$ cat src/rtl/maxnet_pkg.sv
// ---------------------------------------------------------------------------
// maxnet_pkg
// Shared definitions for the Maxnet sequencing controller:
//   - maxnet_state_e : controller FSM state type and encoding
//   - DEF_*          : default parameter values for maxnet_ctrl
//   - wait_cnt_width : width of the WAIT down-counter for a given PU latency
// ---------------------------------------------------------------------------
package maxnet_pkg;

    localparam int unsigned DEF_CNT_W      = 8;
    localparam int unsigned DEF_MAX_ITER   = 64;
    localparam int unsigned DEF_PU_LATENCY = 1;

    typedef enum logic [2:0] {
        ST_IDLE   = 3'd0,
        ST_LOAD   = 3'd1,
        ST_CHECK  = 3'd2,
        ST_WAIT   = 3'd3,
        ST_UPDATE = 3'd4,
        ST_FINISH = 3'd5
    } maxnet_state_e;

    // The WAIT counter only ever holds values 0 .. PU_LATENCY-1.
    function automatic int unsigned wait_cnt_width(input int unsigned pu_latency);
        return (pu_latency > 1) ? $clog2(pu_latency) : 1;
    endfunction

endpackage

$ cat src/rtl/maxnet_wait_counter.sv
// ---------------------------------------------------------------------------
// maxnet_wait_counter
// Loadable down-counter with a zero flag; times the WAIT state of the
// Maxnet controller while the processing-unit/ReLU network settles.
// Ports:
//   clk_i      : clock
//   rst_ni     : synchronous active-low reset (count -> 0)
//   load_i     : load load_val_i (has priority over dec_i)
//   load_val_i : value to load
//   dec_i      : decrement by one; holds at zero
//   zero_o     : count is zero
// ---------------------------------------------------------------------------
module maxnet_wait_counter #(
    parameter int unsigned W = 1
) (
    input  logic         clk_i,
    input  logic         rst_ni,
    input  logic         load_i,
    input  logic [W-1:0] load_val_i,
    input  logic         dec_i,
    output logic         zero_o
);

    logic [W-1:0] count_q;
    logic [W-1:0] count_d;

    always_comb begin
        count_d = count_q;
        if (load_i) begin
            count_d = load_val_i;
        end else if (dec_i && (count_q != '0)) begin
            count_d = count_q - W'(1);
        end
    end

    always_ff @(posedge clk_i) begin
        if (!rst_ni) begin
            count_q <= '0;
        end else begin
            count_q <= count_d;
        end
    end

    assign zero_o = (count_q == '0);

endmodule

$ cat src/rtl/maxnet_ctrl.sv
// ---------------------------------------------------------------------------
// maxnet_ctrl
// Sequencing controller for the Maxnet datapath. On start it loads the input
// samples (LOAD), then loops CHECK -> WAIT -> UPDATE until the datapath reports
// a single survivor, all-zero values, or the iteration limit is hit, and then
// presents a held result-valid handshake with status flags (FINISH).
// Ports:
//   clk        : clock, rising edge
//   rst        : synchronous active-low reset
//   start      : run request, sampled in IDLE only
//   abort      : cancel run; in FINISH acts as resAck
//   dpDone     : datapath converged (one nonzero working value)
//   dpZero     : all working values zero
//   resAck     : consumer accepts the result
//   ldX        : load X register (LOAD)
//   ldTmp      : load working register (LOAD, UPDATE)
//   selTmp     : working register source: 0 = inputs, 1 = ReLU outputs
//   ready      : controller idle
//   busy       : run in progress
//   valid      : result available, held until resAck
//   timeout    : last run ended on the iteration limit
//   zeroErr    : last run ended with all values zero
//   iterCount  : UPDATE cycles in the current or last run (saturating)
// ---------------------------------------------------------------------------
module maxnet_ctrl
    import maxnet_pkg::*;
#(
    parameter int unsigned PU_LATENCY = DEF_PU_LATENCY,
    parameter int unsigned MAX_ITER   = DEF_MAX_ITER,
    parameter int unsigned CNT_W      = DEF_CNT_W
) (
    input  logic             clk,
    input  logic             rst,
    input  logic             start,
    input  logic             abort,
    input  logic             dpDone,
    input  logic             dpZero,
    input  logic             resAck,
    output logic             ldX,
    output logic             ldTmp,
    output logic             selTmp,
    output logic             ready,
    output logic             busy,
    output logic             valid,
    output logic             timeout,
    output logic             zeroErr,
    output logic [CNT_W-1:0] iterCount
);

    localparam int unsigned         WAIT_W     = wait_cnt_width(PU_LATENCY);
    localparam logic [WAIT_W-1:0]   WAIT_LOAD  = (PU_LATENCY > 0) ? WAIT_W'(PU_LATENCY - 1) : '0;
    localparam logic [CNT_W-1:0]    ITER_LIMIT = CNT_W'(MAX_ITER);

    maxnet_state_e    state_q, state_d;
    logic [CNT_W-1:0] iter_q, iter_d;
    logic             timeout_q, timeout_d;
    logic             zero_err_q, zero_err_d;

    logic             wait_load;
    logic             wait_dec;
    logic             wait_zero;

    maxnet_wait_counter #(
        .W (WAIT_W)
    ) u_wait_counter (
        .clk_i      (clk),
        .rst_ni     (rst),
        .load_i     (wait_load),
        .load_val_i (WAIT_LOAD),
        .dec_i      (wait_dec),
        .zero_o     (wait_zero)
    );

    // Next-state, iteration counter and flags
    always_comb begin
        state_d    = state_q;
        iter_d     = iter_q;
        timeout_d  = timeout_q;
        zero_err_d = zero_err_q;
        wait_load  = 1'b0;
        wait_dec   = 1'b0;

        unique case (state_q)
            ST_IDLE: begin
                if (start) begin
                    state_d = ST_LOAD;
                end
            end

            ST_LOAD: begin
                // An abort here leaves the previous run's status untouched.
                if (abort) begin
                    state_d = ST_IDLE;
                end else begin
                    iter_d     = '0;
                    timeout_d  = 1'b0;
                    zero_err_d = 1'b0;
                    state_d    = ST_CHECK;
                end
            end

            ST_CHECK: begin
                if (abort) begin
                    state_d = ST_IDLE;
                end else if (dpDone) begin
                    state_d = ST_FINISH;
                end else if (dpZero) begin
                    zero_err_d = 1'b1;
                    state_d    = ST_FINISH;
                end else if (iter_q == ITER_LIMIT) begin
                    timeout_d = 1'b1;
                    state_d   = ST_FINISH;
                end else if (PU_LATENCY == 0) begin
                    state_d = ST_UPDATE;
                end else begin
                    wait_load = 1'b1;
                    state_d   = ST_WAIT;
                end
            end

            ST_WAIT: begin
                if (abort) begin
                    state_d = ST_IDLE;
                end else if (wait_zero) begin
                    state_d = ST_UPDATE;
                end else begin
                    wait_dec = 1'b1;
                end
            end

            ST_UPDATE: begin
                if (abort) begin
                    state_d = ST_IDLE;
                end else begin
                    if (iter_q != ITER_LIMIT) begin
                        iter_d = iter_q + CNT_W'(1);
                    end
                    state_d = ST_CHECK;
                end
            end

            ST_FINISH: begin
                if (resAck || abort) begin
                    state_d = ST_IDLE;
                end
            end

            default: begin
                state_d = ST_IDLE;
            end
        endcase
    end

    always_ff @(posedge clk) begin
        if (!rst) begin
            state_q    <= ST_IDLE;
            iter_q     <= '0;
            timeout_q  <= 1'b0;
            zero_err_q <= 1'b0;
        end else begin
            state_q    <= state_d;
            iter_q     <= iter_d;
            timeout_q  <= timeout_d;
            zero_err_q <= zero_err_d;
        end
    end

    // Moore outputs
    always_comb begin
        ldX    = 1'b0;
        ldTmp  = 1'b0;
        selTmp = 1'b0;
        ready  = 1'b0;
        busy   = 1'b0;
        valid  = 1'b0;

        unique case (state_q)
            ST_IDLE: begin
                ready = 1'b1;
            end
            ST_LOAD: begin
                busy  = 1'b1;
                ldX   = 1'b1;
                ldTmp = 1'b1;
            end
            ST_CHECK, ST_WAIT: begin
                busy = 1'b1;
            end
            ST_UPDATE: begin
                busy   = 1'b1;
                ldTmp  = 1'b1;
                selTmp = 1'b1;
            end
            ST_FINISH: begin
                valid = 1'b1;
            end
            default: begin
                ready = 1'b0;
            end
        endcase
    end

    assign timeout   = timeout_q;
    assign zeroErr   = zero_err_q;
    assign iterCount = iter_q;

endmodule

$ cat config.mk
export PLATFORM = ihp-sg13g2
export DESIGN_NAME = maxnet_ctrl
export DESIGN_NICKNAME = d
export VERILOG_FILES = /design/src/rtl/maxnet_pkg.sv /design/src/rtl/maxnet_wait_counter.sv /design/src/rtl/maxnet_ctrl.sv
export SDC_FILE = /design/constraint.sdc
export NUM_CORES = 1
export LEC_CHECK = 0
export BUFFER_PORTS_ARGS = -buffer_cell sg13g2_buf_2
export CORE_AREA = 35 35 98 101
export DETAILED_ROUTE_END_ITERATION = 10
export DIE_AREA = 0 0 133 136
export GPL_TIMING_DRIVEN = 0
export PLACE_DENSITY = 0.71
export SLEW_MARGIN = 20
export SYNTH_ARGS = -nofsm -noshare
export SYNTH_HDL_FRONTEND = slang
export SYNTH_SLANG_ARGS = --single-unit
$ cat constraint.sdc
create_clock -name clk -period 1.4 [get_ports clk]
set_clock_uncertainty 0.15 [all_clocks]
set_input_delay 0.07 -clock clk [delete_from_list [all_inputs] [get_ports clk]]
set_output_delay 0.07 -clock clk [all_outputs]
set_load 0.05 [all_outputs]
==> out/metrics.cfg <==
[setup_path]
crit_chain = buf_16 > buf_2 > nor2b_2 > nor2b_2 > nand2b_1 > buf_4
worstSetupEndpoint = ldTmp
end_kind = output port
path_common_cell = nor2b_2
slowest_stage = dfrbpq_2
rr_worst_depth = 7
required_ps = 1180
r2r_slack_ps = 80
start_kind = flip-flop
r2r_start = state_q[0]
crit_type = reg2out
arrival_ps = 1100
crit_path_start = state_q[0]
cp_max_fo = 8
rr_endpoint = iterCount[5]
max_stage_delay_ps = 220

[global_route]
grt_max_degree = 9
antenna_found_initial = 0
track_usage = 0.0294
grt-ovfl-total = 0
grt_pass1_vias = 947
grt_pass1_wl_um = 5960

[run]
cap_violations = 0

[timing]
slew_headroom = 0.916
holdWs_ps = 122
finalHoldViolCount = 0
fin_setup_tns_ps = 0
worst_pin_slew_ps = 210
period_minus_slack_ps = 1320
drv_fanout = 0
post-route-period-util = 0.944
slew_violations = 0
rsz0062_at_grt = no
fmax_mhz = 757
setup_viol = 0

[logic_synthesis]
synth_top_area_share = 0.393
yosys.area.top_type = dfrbpq_1
yosysWarnings = 1
syn_area_per_cell_um2 = 15.0
yosys_most_used_dff = dfrbpq_1
ys_top_cells_by_area = dfrbpq_1 39%, a21o_1 9.5%, buf_16 5.2%
synth_cell_types = 28
ys_seq_elements = 14
yosysSeqAreaShare = 0.393
synth_cells = 116
syn_area_mm2 = 0.00175

[pwr]
swShare = 0.196
p_seq_frac = 0.678
ir_drop_mv = 3.35
p_sw_w = 0.000157
leakagePower_nw = 109
powerDensity_mw_per_mm2 = 351
clkPwrFrac = 0.154
power_frac_comb = 0.168
internal-power_w = 0.000645

[floorplanning]
io-pin-count = 23
n_tap_cell = 0
die_x_um = 133
die_h_um = 136
initial_core_util = 0.459
rows = 16
core-area_mm2 = 0.00380
die_area_mm2 = 0.0181

[route]
wire_per_inst_um = 22.9
vias = 983
drtIter0Drc = 61
vias_per_cell = 5.75
drtAntennaViolNets = 0
drcViolationCount = 0
dr.pass1.iters = 4
wl_um = 3920

[clock_network]
insertion_delay_ps = 180
htree_levels = 1
root_buffer = buf_2
cts_sinks = 14
clk_pin_slew_ps = 80
cts_inserted_buffers = 3
cts_tree = built
clock_path_buffers = 2

[min_path]
hp-class = in2reg

[layout]
nNetsFinal = 180
area_delta_synth_final_pct = 30.9
diodes = 0
drive_gt1_frac = 0.240
nFillCells = 208

[placement]
portBuffers = 22
gp_congestion = 0.518
post-dp-hpwl_um = 3060

[status]
status = finished, final reports clean

## cell families (layout without fill, tap and decap cells)
family                    after synthesis  after routing  synth area share
DFF                                    14             14             0.393
xor gates and xnor gates                2              2            0.0166
AOI/OAI and AO/OA                      30             30             0.187
other                                   1             14           0.00416
and+or+nand+nor                        53             53             0.298
buffers and inverters                  16             58             0.101
## repair_timing
| action | CTS | global route |
|---|---|---|
| hold endpoints to repair | 7 | 0 |
| hold buffers | 5 | 0 |
| setup endpoints to repair | 9 | 11 |
| gates resized for setup | 3 | 4 |
| setup buffers | 4 | 3 |
| pin swaps | 2 | 2 |
## routing by layer
layer | vias to the layer above | wire [um] | part of all wire | track usage
Metal1 | 517 | - | - | -
Metal2 | 435 | 2060 | 0.53 | 0.0756
Metal3 | 31 | 1740 | 0.44 | 0.0457
Metal4 | 0 | 124 | 0.032 | 0
Metal5 | - | 0 | 0 | 0
## synth_stat cells, types with 2 or more instances
master,instances
dfrbpq_1,14
inv_1,10
o21ai_1,9
nand3b_1,2
and4_1,2
nand3_1,5
nand2b_1,4
nor2_1,6
nor3_1,5
a21oi_1,6
and2_1,5
nand2_1,6
buf_16,2
xnor2_1,2
nor4_1,4
nand4_1,4
nor2b_1,4
a21o_1,13
buf_1,3
or4_1,2
## power by group through the flow
| stage | combinational, W | sequential [W] | clock (W) |
|---|---|---|---|
| after floorplan | 0.0000807 | 0.000558 | 0 |
| after global placement | 0.000111 | 0.000556 | 0 |
| after detailed placement | 0.000115 | 0.000556 | 0 |
| after CTS | 0.000128 | 0.000542 | 0.000131 |
| after global routing | 0.000144 | 0.000542 | 0.000140 |
| final | 0.000135 | 0.000544 | 0.000124 |
## how the worst min path moves through the flow
stage,depth (start not counted),start,endpoint
2_1_floorplan,2,rst,u_wait_counter.count_q
3_3_place_gp,3,rst,u_wait_counter.count_q
3_5_place_dp,3,rst,u_wait_counter.count_q
4_1_cts,5,resAck,state_q[2]
5_1_grt,2,zeroErr,zeroErr
6_report,5,resAck,state_q[2]
## cells in the final DEF, fill, tap and decap left out, drive strengths merged
cell type / count
a22oi: 1
dfrbpq: 14
a21oi: 6
nor2b: 4
nor4: 5
xnor2: 2
and3: 1
nand2b: 4
or2: 1
nor3: 5
a221oi: 1
nand2: 6
and2: 5
and4: 2
buf: 43
o21ai: 9
dlygate4sd3: 5
nand4: 4
a21o: 13
nand3: 5
nand3b: 2
tiehi: 14
nor2: 7
inv: 10
or4: 2
## area by class of cell
class / count / area [um^2] / share of cell area
multi-input cells: 85 / 902 / 0.395
flip-flops and latches: 14 / 688 / 0.301
repair buffers: 39 / 390 / 0.171
plain buffers: 6 / 122 / 0.0532
tie cells: 14 / 102 / 0.0445
inverters: 10 / 54.4 / 0.0238
clock buffers: 3 / 27.2 / 0.0119
## critical path, delay by kind of cell (launching register included)
kind / cells / cell delay (ps)
AND/OR/NAND/NOR: 3 / 370
flip-flops: 1 / 220
buffers and inverters: 3 / 310
## stage by stage
step	utilization	power [W]	setup slack [ps]	cell area [um^2]	cells
finish	0.601	0.000802	79.1	2280	171
global route	0.601	0.000826	14.5	2280	171
CTS	0.589	0.000801	15.2	2240	168
detailed placement	0.548	0.000670	-225	2080	156
global placement	0.538	0.000667	17.4	2050	151
floorplan	-	0.000638	62.6	1850	129
## sequential cells by signal, summed over array words and instances (netlist names)
register	count
zeroErr	1
timeout	1
u_wait_counter.count_q	1
iterCount	8
state_q	3
(Power assumes the default switching activity.)
